File: src/rtl/pll_phase_sweep.sv
// ============================================================================
//  Module   : pll_phase_sweep
//  Purpose  : Sweeps one PLL phase stage over 256 settings, scores each, and
//             applies the best-scoring setting to the cascaded PLL config word.
//  Revision : 1.0
// ============================================================================
`default_nettype none

module pll_phase_sweep #(
    parameter logic [7:0]  BASE_ADDR     = 8'hC4,
    parameter logic [23:0] CFG_DEFAULT   = 24'h40047F,
    parameter logic [15:0] SETTLE_CYCLES = 16'd1024,
    parameter logic [15:0] WINDOW_CYCLES = 16'd4096,
    parameter logic [15:0] LOCK_TIMEOUT  = 16'd65535
) (
    input  logic        clk,
    input  logic        rst,
    input  logic        locked,
    input  logic        sample_ok,
    input  logic [7:0]  Address,
    input  logic [31:0] DataIn,
    input  logic        Read,
    input  logic        Write,
    output logic [31:0] DataOut,
    output logic [23:0] cfg,
    output logic        busy,
    output logic        done
);

    typedef enum logic [2:0] {
        ST_IDLE, ST_SET, ST_SETTLE, ST_LOCKWAIT,
        ST_MEASURE, ST_COMPARE, ST_APPLY, ST_FAIL
    } state_t;

    state_t      state, state_n;
    logic [23:0] cfg_n;
    logic        done_n, err, err_n;
    logic [15:0] best_score, best_score_n, score, score_n, counter, counter_n;
    logic [7:0]  best_set, best_set_n, step, step_n, saved, saved_n;
    logic [1:0]  stage, stage_n;

    logic wr_ctrl, wr_cfg, start, abort;
    logic unused_data;

    assign wr_ctrl     = Write && (Address == BASE_ADDR);
    assign wr_cfg      = Write && (Address == BASE_ADDR + 8'd2);
    assign start       = wr_ctrl && DataIn[0];
    assign abort       = wr_ctrl && DataIn[3];
    assign busy        = (state != ST_IDLE);
    assign unused_data = ^DataIn[31:24];

    function automatic logic [7:0] get_byte(input logic [23:0] w, input logic [1:0] s);
        case (s)
            2'd1:    get_byte = w[15:8];
            2'd2:    get_byte = w[23:16];
            default: get_byte = w[7:0];
        endcase
    endfunction

    function automatic logic [23:0] put_byte(input logic [23:0] w, input logic [1:0] s,
                                             input logic [7:0] b);
        put_byte = w;
        case (s)
            2'd1:    put_byte[15:8]  = b;
            2'd2:    put_byte[23:16] = b;
            default: put_byte[7:0]   = b;
        endcase
    endfunction

    always_comb begin
        state_n      = state;
        cfg_n        = cfg;
        done_n       = done;
        err_n        = err;
        best_score_n = best_score;
        best_set_n   = best_set;
        score_n      = score;
        counter_n    = counter;
        step_n       = step;
        saved_n      = saved;
        stage_n      = stage;

        case (state)
            ST_IDLE: begin
                if (wr_cfg)
                    cfg_n = DataIn[23:0];
                if (start && !abort) begin
                    if (DataIn[2:1] == 2'd3) begin
                        err_n  = 1'b1;
                        done_n = 1'b0;
                    end else begin
                        stage_n      = DataIn[2:1];
                        saved_n      = get_byte(cfg, DataIn[2:1]);
                        best_score_n = '0;
                        best_set_n   = '0;
                        err_n        = 1'b0;
                        done_n       = 1'b0;
                        step_n       = '0;
                        state_n      = ST_SET;
                    end
                end
            end
            ST_SET: begin
                cfg_n     = put_byte(cfg, stage, step);
                counter_n = SETTLE_CYCLES;
                state_n   = ST_SETTLE;
            end
            ST_SETTLE: begin
                if (counter <= 16'd1) begin
                    counter_n = LOCK_TIMEOUT;
                    state_n   = ST_LOCKWAIT;
                end else begin
                    counter_n = counter - 16'd1;
                end
            end
            ST_LOCKWAIT: begin
                if (locked) begin
                    counter_n = WINDOW_CYCLES;
                    score_n   = '0;
                    state_n   = ST_MEASURE;
                end else if (counter <= 16'd1) begin
                    state_n = ST_FAIL;
                end else begin
                    counter_n = counter - 16'd1;
                end
            end
            ST_MEASURE: begin
                // Lock loss invalidates the partial window; restart from scratch.
                if (!locked) begin
                    counter_n = LOCK_TIMEOUT;
                    score_n   = '0;
                    state_n   = ST_LOCKWAIT;
                end else begin
                    if (score != 16'hFFFF)
                        score_n = score + {15'd0, sample_ok};
                    if (counter <= 16'd1)
                        state_n = ST_COMPARE;
                    else
                        counter_n = counter - 16'd1;
                end
            end
            ST_COMPARE: begin
                if (score > best_score) begin
                    best_score_n = score;
                    best_set_n   = step;
                end
                if (step == 8'hFF) begin
                    state_n = ST_APPLY;
                end else begin
                    step_n  = step + 8'd1;
                    state_n = ST_SET;
                end
            end
            ST_APPLY: begin
                cfg_n   = put_byte(cfg, stage, best_set);
                done_n  = 1'b1;
                state_n = ST_IDLE;
            end
            ST_FAIL: begin
                cfg_n   = put_byte(cfg, stage, saved);
                err_n   = 1'b1;
                done_n  = 1'b0;
                state_n = ST_IDLE;
            end
            default: state_n = ST_IDLE;
        endcase

        if (abort && state != ST_IDLE) begin
            cfg_n   = put_byte(cfg, stage, saved);
            done_n  = 1'b0;
            err_n   = 1'b0;
            state_n = ST_IDLE;
        end
    end

    always_ff @(posedge clk or negedge rst) begin
        if (!rst) begin
            state      <= ST_IDLE;
            cfg        <= CFG_DEFAULT;
            done       <= 1'b0;
            err        <= 1'b0;
            best_score <= '0;
            best_set   <= '0;
            score      <= '0;
            counter    <= '0;
            step       <= '0;
            saved      <= '0;
            stage      <= '0;
        end else begin
            state      <= state_n;
            cfg        <= cfg_n;
            done       <= done_n;
            err        <= err_n;
            best_score <= best_score_n;
            best_set   <= best_set_n;
            score      <= score_n;
            counter    <= counter_n;
            step       <= step_n;
            saved      <= saved_n;
            stage      <= stage_n;
        end
    end

    always_ff @(posedge clk or negedge rst) begin
        if (!rst) begin
            DataOut <= '0;
        end else if (Read && Address == BASE_ADDR + 8'd1) begin
            DataOut <= {best_score, best_set, 5'b0, err, done, busy};
        end else if (Read && Address == BASE_ADDR + 8'd2) begin
            DataOut <= {8'd0, cfg};
        end else begin
            DataOut <= '0;
        end
    end

endmodule

`default_nettype wire
File: config.mk
export PLATFORM = asap7
export DESIGN_NAME = pll_phase_sweep
export DESIGN_NICKNAME = d
export VERILOG_FILES = /design/src/rtl/pll_phase_sweep.sv
export SDC_FILE = /design/constraint.sdc
export NUM_CORES = 1
export LEC_CHECK = 0
export ABC_AREA = 1
export BUFFER_PORTS_ARGS = -buffer_cell BUFx3_ASAP7_75t_R
export CAP_MARGIN = 20
export CORE_AREA = 1 1 17 17.2
export CORNER = WC
export DETAILED_ROUTE_END_ITERATION = 8
export DIE_AREA = 0 0 18 18.2
export HOLD_SLACK_MARGIN = 8.0
export PLACE_DENSITY = 0.79
export SLEW_MARGIN = 20
export SYNTH_ARGS = -nofsm -noshare
export SYNTH_HDL_FRONTEND = slang
export SYNTH_SLANG_ARGS = --single-unit
File: constraint.sdc
# times in ps, capacitances in fF
create_clock -name clk -period 423 [get_ports clk]
set_input_delay 42.3 -clock clk [delete_from_list [all_inputs] [get_ports clk]]
set_output_delay 42.3 -clock clk [all_outputs]
set_load 0.5 [all_outputs]
## Word-level counts from Yosys, hierarchy flattened

Cells that the tools add are included.

| word-level totals | value |
|---|---|
| bits in registers | 135 |
| latch bits | 0 |
| RAM bits | 0 |
| memory bits (read-only) | 0 |
| input port bits | 46 |
| output and inout port bits | 58 |
| logic and storage cells | 135 |
| memories kept | 0 |

| cells by class | value |
|---|---|
| add/sub/neg operators | 3 |
| multiply operators | 0 |
| div/mod/pow operators | 0 |
| order comparisons | 2 |
| eq/ne operators | 35 |
| shifts and indexed selects | 0 |
| mux-type cells | 51 |
| bitwise operators | 1 |
| reduce and logical (&&, ||, !) cells | 29 |

Operator list:

| kind | count |
|---|---|
| 16-bit two-way mux | 10 |
| 8-bit two-way mux | 13 |
| 24-bit one-hot mux with 4 select lines | 1 |
| 24-bit two-way mux | 3 |
| 16-bit one-hot mux with 2 select lines | 2 |
| 16-bit one-hot mux with 4 select lines | 1 |
| 8-bit one-hot mux with 2 select lines | 3 |
| 3-bit != test, second input constant | 11 |
| 8-bit equality test, second input constant | 4 |
| 32-bit two-way mux | 1 |
| 3-bit two-way mux | 9 |
| 3-bit one-hot mux with 7 select lines | 1 |
| 4-bit AND reduction | 5 |
| 16-bit by 1-bit adder with 16-bit output | 1 |
| 16-bit greater-than comparator | 1 |
| 16-bit by 1-bit <= comparator with 1-bit output, second input constant | 1 |
| 16-bit != test, second input constant | 1 |
| 16-bit by 1-bit subtractor with 16-bit output, second input constant | 1 |
| 3-bit equality test, second input constant | 4 |
| 2-bit != test, second input constant | 5 |
| 8-bit by 1-bit adder with 8-bit output, second input constant | 1 |
| 1-bit logical AND | 8 |
| 4-bit != test, second input constant | 2 |
| 4-bit nonzero test | 2 |
| other kinds (17) | 30 |

## Logic depth before layout (Yosys ltp)

Gate-level depths: netlist of run 1.

| depth | value |
|---|---|
| depth after elaboration | 8 |
| mapped depth | 12 |
| depth with buffers taken out | 10 |

## Worst setup path before layout of run 1

Ideal clock, no wire load.

| timing | value |
|---|---|
| kind | flip-flop to flip-flop |
| start point | register state[0] |
| end point | register cfg[0] |
| library setup time | 36.6 ps |
| data arrival time | 446.4 ps |
| required time | 386.4 ps |
| setup slack | -60.0 ps |
| stages on the path, launching flop included | 10 |
| clock period less this slack | 483.0 ps |
| path through | DFFASRHQNx1 > INVx3 > AND3x1 > NOR2x1 > INVx2 > OAI21x1 > BUFx3 > OR2x2 > BUFx6f > OAI21x1 |

| between the ends | value |
|---|---|
| cells in the longest elaborated chain, start to end | 4 |
| elaborated cells on any way between the ends | 13 |

RTL lines:

| item | RTL line | RTL |
|---|---|---|
| start: declaration | 35 | `state_t state, state_n;` |
| start signal: assignment | 190 | `state <= state_n;` |
| 3-bit nonzero test | 168 | `if (abort && state != ST_IDLE) begin` |
| 1-bit logical AND | 168 |  |
| 3-bit != test (no line) or 5-bit nonzero test (tied branches) | n/a |  |
| 4-bit AND reduction (no line) | n/a |  |
| end signal: assignment | 191 | `cfg <= cfg_n;` |
| end: declaration | 25 | `output logic [23:0] cfg,` |

Parallel ways exist; a longest one is shown, timed or not.
A chain may end at the register's enable or synchronous reset.

## Final worst setup path of run 1

| timing | value |
|---|---|
| start point | register score[6] |
| end point | register best_set[6] |

| between the ends | value |
|---|---|
| cells in the longest elaborated chain, start to end | 3 |

RTL lines:

| item | RTL line | RTL |
|---|---|---|
| start: declaration | 38 | `logic [15:0] best_score, best_score_n, score, score_n, counter, counter_n;` |
| start signal: assignment | 196 | `score <= score_n;` |
| 16-bit greater-than comparator | 143 | `if (score > best_score) begin` |
| 2-bit != test (no line) | n/a |  |
| 4-bit AND reduction (no line) | n/a |  |
| end signal: assignment | 195 | `best_set <= best_set_n;` |
| end: declaration | 39 | `logic [7:0] best_set, best_set_n, step, step_n, saved, saved_n;` |

No other way between the ends.

==> results of run 1 <==
==> cells by family (layout without fill, tap and decap cells) <==
| family | Yosys count | after routing | share of synthesized area [%] |
|---|---|---|---|
| simple gates | 370 | 371 | 25.8 |
| flops | 135 | 135 | 36.9 |
| buf+inv | 229 | 534 | 9.11 |
| compound gates | 301 | 301 | 24.7 |
| other cells | 1 | 135 | 0.0315 |
| xor+xnor | 29 | 29 | 3.38 |
| fa+ha+maj | 1 | 1 | 0.0945 |
==> per-stage QoR <==
stage	util (%)	power (mW)	instances
global placement	65.3	1.25	1515
global route	71.5	1.72	1624
CTS	70.4	1.63	1607
detailed placement	65.3	1.26	1515
finish	71.5	1.67	1624
floorplan	-	1.07	1200
==> routing by layer <==
metal / vias to the layer above / GRT usage [%] / routed length (microns)
M7: - / 0 / 0
M6: 0 / 0 / 2
M5: 4 / 2.95 / 90
M4: 97 / 3.44 / 410
M3: 740 / 26.0 / 1670
M2: 5961 / 26.8 / 1050
M1: 4150 / - / -
==> worst min-delay path: cells and delay by family <==
kind	cells	cell delay (ps)
buffers and inverters	2	50
AO/OA/AOI/OAI	1	14
AND/OR/NAND/NOR	3	56
==> power breakdown <==
group / internal (mW) / switching [mW]
Sequential: 0.327 / 0.0344
Clock: 0.153 / 0.131
Combinational: 0.482 / 0.536
==> synth_stat cells (2+ instances only) <==
cell / number / share of area [%]
OR2x2: 5 / 0.32
NOR2x2: 3 / 0.32
XOR2x2: 19 / 2.2
NOR3x1: 12 / 1.4
AO21x1: 71 / 4.5
AND3x1: 24 / 1.5
AOI21x1: 20 / 1.7
OA21x2: 35 / 2.6
XOR2x1: 2 / 0.25
AND2x2: 74 / 4.7
OAI22x1: 5 / 0.53
BUFx3: 8 / 0.50
DFFASRHQNx1: 135 / 37
NOR2x1: 112 / 7.1
AO32x1: 19 / 1.6
OR3x1: 3 / 0.19
BUFx4f: 2 / 0.17
INVx1: 158 / 5.0
NAND2x1: 96 / 6.0
AND4x1: 5 / 0.37
BUFx2: 48 / 2.5
AOI22x1: 13 / 1.4
OAI21x1: 104 / 8.7
XNOR2x2: 7 / 0.81
NAND3x1: 8 / 0.92
AO22x1: 16 / 1.5
NAND2x2: 23 / 2.4
INVx2: 6 / 0.25
BUFx6f: 6 / 0.63
AOI211x1: 16 / 2.0
==> sequential cells by signal, indices dropped and copies added, names as in the netlist <==
register / flops
DataOut: 32
done: 1
step: 8
err: 1
saved: 8
counter: 16
state: 3
cfg: 24
best_score: 16
score: 16
stage: 2
best_set: 8
==> worst min path at each step <==
stage,startpoint,to,cells past startpoint
2_1_floorplan,rst,cfg[0]$_DFFE_PN1P_,0
3_3_place_gp,rst,DataOut[1]$_DFF_PN0_,1
3_5_place_dp,rst,DataOut[1]$_DFF_PN0_,1
4_1_cts,DataIn[5],cfg[5]$_DFFE_PN1P_,6
5_1_grt,DataIn[5],cfg[5]$_DFFE_PN1P_,6
6_report,DataIn[5],cfg[5]$_DFFE_PN1P_,6
==> area by class of cell <==
class                           instances  area [sq um]
Multi-Input combinational cell        702          77.6
Tap cell                              118          3.44
Inverter                              165          7.74
Timing Repair Buffer                  337          30.5
Clock buffer                           20          3.69
Fill cell                            1251          72.4
Tie cell                              135          5.90
Sequential cell                       135          51.2
Clock inverter                         12          1.37
==> timing repair <==
item / in CTS / in global routing
hold endpoints to repair: 100 / 0
hold buffers: 35 / 0
endpoints found under the setup margin: 101 / 94
pin swaps: 46 / 33
gates cloned: 2 / 2
setup buffers: 24 / 15
==> run summary, run 1 <==
Core area: 254 sq um
RR Endpoint: best_set[6]$_DFFE_PN0P_
Row cnt: 59
Vias per inst: 6.74
Initial core utilization: 54.7%
Sink Count: 135
CTS root buffer: BUFx4
Violated checks: setup timing
FF+latch count, synth: 135
Leakage: 2290 nW
H-tree Lvls: 4
Top_reg_cell synth: DFFASRHQNx1
Die area: 328 sq um
Cells after synthesis: 1066
Drt wl/cell: 1.99 microns
CP arrival: 572 ps
Hold slack: 12.4 ps
Place WS: -48.5 ps
PortBufs: 95
Fmax: 2090 MHz
TritonCTS clock tree: built
Vert. Die Dim: 18.2 microns
CP endpoint: best_set[6]$_DFFE_PN0P_
Mean Syn Cell Area: 0.130 sq um
Final ANT Viol Nets: 0
# nets final: 1539
Worst path bufs/invs: 2
Max_cap viols: 0
Post-synthesis sequential area ratio: 36.9%
Fraction of layout cells with a size suffix above 1: 39.4%
CP delay by family, top: simple AND/OR/NAND/NOR gates
Async SR Flop Fraction: 100%
CP max stage delay: 94 ps
Worst reg-to-reg setup slack: -56 ps
Relative slew slack: 49.1%
DRT Wirelength: 3230 microns
Hold Crit Class: input port to flop
Detailed-route via count: 11000
Vias in the first global route: 10300
GPL Wtd Cong: 0.591
Critical Path Source: score[6]$_DFFE_PN0P_
Worst skew pair latency: 128 ps
Clock Skew: 10.0 ps
Num CTS Buffers: 17
Residual DRC: 0
Largest net degree at the start of global routing: 76
CP Depth: 11
Slew Limit Fails: 0
Setup TNS Final: -1845 ps
Overflow after GRT: 0
Setup-failing EPs final: 77
Critical path peak fanout: 16
Clock transition at path regs: 24 ps
Total global-route track usage: 12.1%
Most frequent cells in the layout: BUFx2, INVx1, DFFASRHQNx1, TIEHIx1, BUFx3
CP Cell Sequence: BUFx3 > XOR2x2 > NOR2x1 > NAND2x1 > OAI21x1 > NAND2x1 > NAND2x1 > AOI21x1 > BUFx6f > NAND2x1 > NAND2x2
Antenna cells: 0
Fin. Hold Viols: 0
Worst path most repeated cell: NAND2x1
HPWL Detailed: 2340 microns
Origin of the critical flop-to-flop path: score[6]$_DFFE_PN0P_
Die Width: 18 microns
Slowest CP cell: DFFASRHQNx1
Unrepaired setup endpoints after global routing: yes
Syn-to-layout area delta: 30.6%
Worst Setup Start Kind: flop
CTS max path bufs: 2
Power Density: 9190 nW/um^2
R2R depth: 11
Worst setup EP type: flop
Final worst slack: -55.7 ps
Leading cell type in the layout, fill and taps excluded: BUFx2
Status: finished with violations
Design area: 181 sq um
First-pass GRT wire length: 5090 microns
Warnings from Yosys: 1
Mapped cell area: 139 sq um
Peak VDD IR: 4.85 mV
Final worst-path cycle share: 113%
Initial DRC count: 228
Critical path class: flop to flop
Worst-Margin Slew: 163 ps
Distinct cells, synth: 41
Worst endpoint required time: 516 ps
Tmin final: 479 ps
TritonRoute pass-1 iters: 4
Post-DP Area: 166 sq um
Io pins: 104
Power figures use the tool's default switching activity.
==> inputs of run 2 (changes only) <==
Settings changed: CORE_AREA 1 1 17 17.2 to 1 1 17.8 18, DIE_AREA 0 0 18 18.2 to 0 0 18.8 19, PLACE_DENSITY 0.79 to 0.73, SKIP_LAST_GASP from default to 1.
==> run 2 against run 1 <==
The flow still finishes with violations (setup timing). Power grew 2.9%. Fmax shrank 0.48%. Die area grew 9.0%. Count of clock-buffer cells in the layout is the same. Routed wire length shrank 0.46%. Register-to-register slack lost 2 ps. Clock skew shrank 0.49 ps. Setup slack lost 2.3 ps. Sequential share of layout area shrank 0.47 points. Largest cell class unchanged.
==> run summary, run 2 (synthesis gave the netlist of run 1 again) <==
Clock transition at path regs: 25 ps (was 24 ps)
TritonRoute pass-1 iters: 4 (unchanged)
Worst skew pair latency: 127 ps (was 128 ps)
Leakage: 2330 nW (was 2290 nW)
Critical path class: flop to flop (unchanged)
First-pass GRT wire length: 5020 microns (was 5090 microns)
Initial core utilization: 49.5% (was 54.7%)
Worst reg-to-reg setup slack: -58 ps (was -56 ps)
Num CTS Buffers: 17 (unchanged)
WL M2: 1130 microns (was 1050 microns)
Unrepaired setup endpoints after global routing: yes (unchanged)
Largest regs: DataOut: 32 flops, cfg: 24 flops (unchanged)
Initial DRC count: 246 (was 228)
Clock power frac: 17.0% (was 17.1%)
Largest net degree at the start of global routing: 73 (was 76)
Overflow after GRT: 0 (unchanged)
Fraction of layout cells with a size suffix above 1: 41.5% (was 39.4%)
HP Start: DataIn[4] (was DataIn[5])
Worst endpoint required time: 516 ps (about the same)
TritonCTS clock tree: built (unchanged)
Most frequent cells in the layout: BUFx2, BUFx3, INVx1 (was BUFx2, INVx1, DFFASRHQNx1, TIEHIx1, BUFx3)
CTS root buffer: BUFx4 (unchanged)
Comb pwr share: 62.0% (was 61.2%)
DRT Wirelength: 3210 microns (was 3230 microns)
Sequential fraction of design power: 21.1% (was 21.7%)
# nets final: 1555 (was 1539)
Drt wl/cell: 1.95 microns (was 1.99 microns)
GPL Wtd Cong: 0.585 (was 0.591)
HPWL Detailed: 2320 microns (was 2340 microns)
Power Density: 9290 nW/um^2 (was 9190 nW/um^2)
Antenna cells: 0 (unchanged)
Fmax: 2080 MHz (was 2090 MHz)
Worst Setup Start Kind: flop (unchanged)
Die area: 357 sq um (was 328 sq um)
Row cnt: 62 (was 59)
Detailed-route via count: 10900 (was 11000)
Setup-failing EPs final: 81 (was 77)
WHS Path Cells: 6 (unchanged)
Max_cap viols: 0 (unchanged)
Violated checks: setup timing (unchanged)
RR Endpoint: best_score[14]$_DFFE_PN0P_ (was best_set[6]$_DFFE_PN0P_)
PortBufs: 95 (unchanged)
Fin. Hold Viols: 0 (unchanged)
Hold Crit Class: input port to flop (unchanged)
CP arrival: 574 ps (was 572 ps)
Sw Ratio: 41.5% (was 42.1%)
R2R depth: 12 (was 11)
Fin util: 65.8% (was 71.5%)
Total global-route track usage: 11.0% (was 12.1%)
Io pins: 104 (unchanged)
Critical path peak fanout: 4 (was 16)
Final worst slack: -58.1 ps (was -55.7 ps)
Int Pwr: 1000 uW (was 962 uW)
Die Width: 18.8 microns (was 18 microns)
Worst-Margin Slew: 162 ps (was 163 ps)
M3 routed WL: 1600 microns (was 1670 microns)
Vias per inst: 6.63 (was 6.74)
Max reg flops: 32 (unchanged)
Slew Limit Fails: 0 (unchanged)
Tmin final: 481 ps (was 479 ps)
Syn-to-layout area delta: 32.9% (was 30.6%)
Clock Skew: 9.53 ps (was 10.0 ps)
Sink Count: 135 (unchanged)
Status: finished with violations (unchanged)
Vias in the first global route: 10100 (was 10300)
Relative slew slack: 49.4% (was 49.1%)
Residual DRC: 0 (unchanged)
Origin of the critical flop-to-flop path: score[11]$_DFFE_PN0P_ (was score[6]$_DFFE_PN0P_)
Vert. Die Dim: 19 microns (was 18.2 microns)
Peak VDD IR: 3.43 mV (was 4.85 mV)
H-tree Lvls: 4 (unchanged)
Biggest register: DataOut (unchanged)
CTS max path bufs: 2 (unchanged)
Core area: 280 sq um (was 254 sq um)
Hold Path End: cfg[4]$_DFFE_PN1P_ (was cfg[5]$_DFFE_PN1P_)
Sw power: 712 uW (was 701 uW)
Final worst-path cycle share: 114% (was 113%)
Worst setup EP type: flop (unchanged)
M4 WL: 398 microns (was 410 microns)
Final ANT Viol Nets: 0 (unchanged)
Layout filler cell count: 1417 (was 1251)
Place WS: -50.6 ps (was -48.5 ps)
Leading cell type in the layout, fill and taps excluded: BUFx2 (unchanged)
==> run 2: power groups by stage <==
stage               Combinational, mW  Clock, mW  Sequential, mW
finish                           1.06      0.291           0.361
global route                     1.11      0.302           0.365
CTS                              1.02      0.292           0.361
detailed placement              0.906          0           0.368
global placement                0.899          0           0.368
floorplan                       0.697          0           0.377
==> run 2: area by class of cell <==
cell class / count / area [sq um] / area share [%]
Clock buffer: 20 / 3.79 / 2.06
Clock inverter: 12 / 1.36 / 0.735
Inverter: 165 / 7.80 / 4.23
Multi-Input combinational cell: 702 / 78.8 / 42.7
Sequential cell: 135 / 51.2 / 27.7
Tap cell: 124 / 3.62 / 1.96
Tie cell: 135 / 5.90 / 3.20
Timing Repair Buffer: 353 / 32.0 / 17.4
==> run 2: layer usage <==
metal / vias up / GRT usage, % / share of wire (%)
M1: 4182 / - / -
M2: 5957 / 26.5 / 35
M3: 702 / 22.5 / 50
M4: 79 / 2.50 / 12
M5: 0 / 2.59 / 2.5
M6: 0 / 0 / 0
M7: - / 0 / 0
==> run 2: worst max-delay path, stage by stage, from the launching register on <==
cell and delay (ps):
DFFASRHQNx1 115, XNOR2x1 45, NAND2x1 24, NOR2x1 26
INVx1 20, NOR2x1 21, NAND2x1 31, NAND2x1 21
AOI21x1 32, BUFx3 41, BUFx6f 33, NAND2x2 18
NAND2x2 17
==> run 2: how the worst max path moves through the flow <==
stage / from / endpoint / slack, ps / cells after the start
finish: score[11]$_DFFE_PN0P_ / best_score[14]$_DFFE_PN0P_ / -58 / 12
global route: score[6]$_DFFE_PN0P_ / best_score[14]$_DFFE_PN0P_ / -72 / 12
CTS: score[6]$_DFFE_PN0P_ / best_score[3]$_DFFE_PN0P_ / -50 / 11
detailed placement: score[7]$_DFFE_PN0P_ / best_score[11]$_DFFE_PN0P_ / -51 / 11
floorplan: score[14]$_DFFE_PN0P_ / best_score[12]$_DFFE_PN0P_ / -58 / 10
global placement: score[7]$_DFFE_PN0P_ / best_score[13]$_DFFE_PN0P_ / -44 / 11
==> run 2: stage by stage <==
step	total power, mW	instance area, sq um	setup TNS, ps	instances	hold WS (ps)
3_5_place_dp	1.27	166	-2843	1526	79.3
6_report	1.71	184	-2111	1646	14.5
3_3_place_gp	1.27	166	-2578	1526	78.1
5_1_grt	1.78	184	-3152	1646	12.7
4_1_cts	1.67	180	-1840	1621	11.0
2_1_floorplan	1.07	146	-2860	1200	-0.542
==> run 2: what timing repair did <==
action	4_1_cts	5_1_grt
hold buffers	36	0
pin swaps	42	72
setup buffers	26	29
gates cloned	3	2
setup endpoints to repair	101	102
endpoints found under the hold margin	98	0
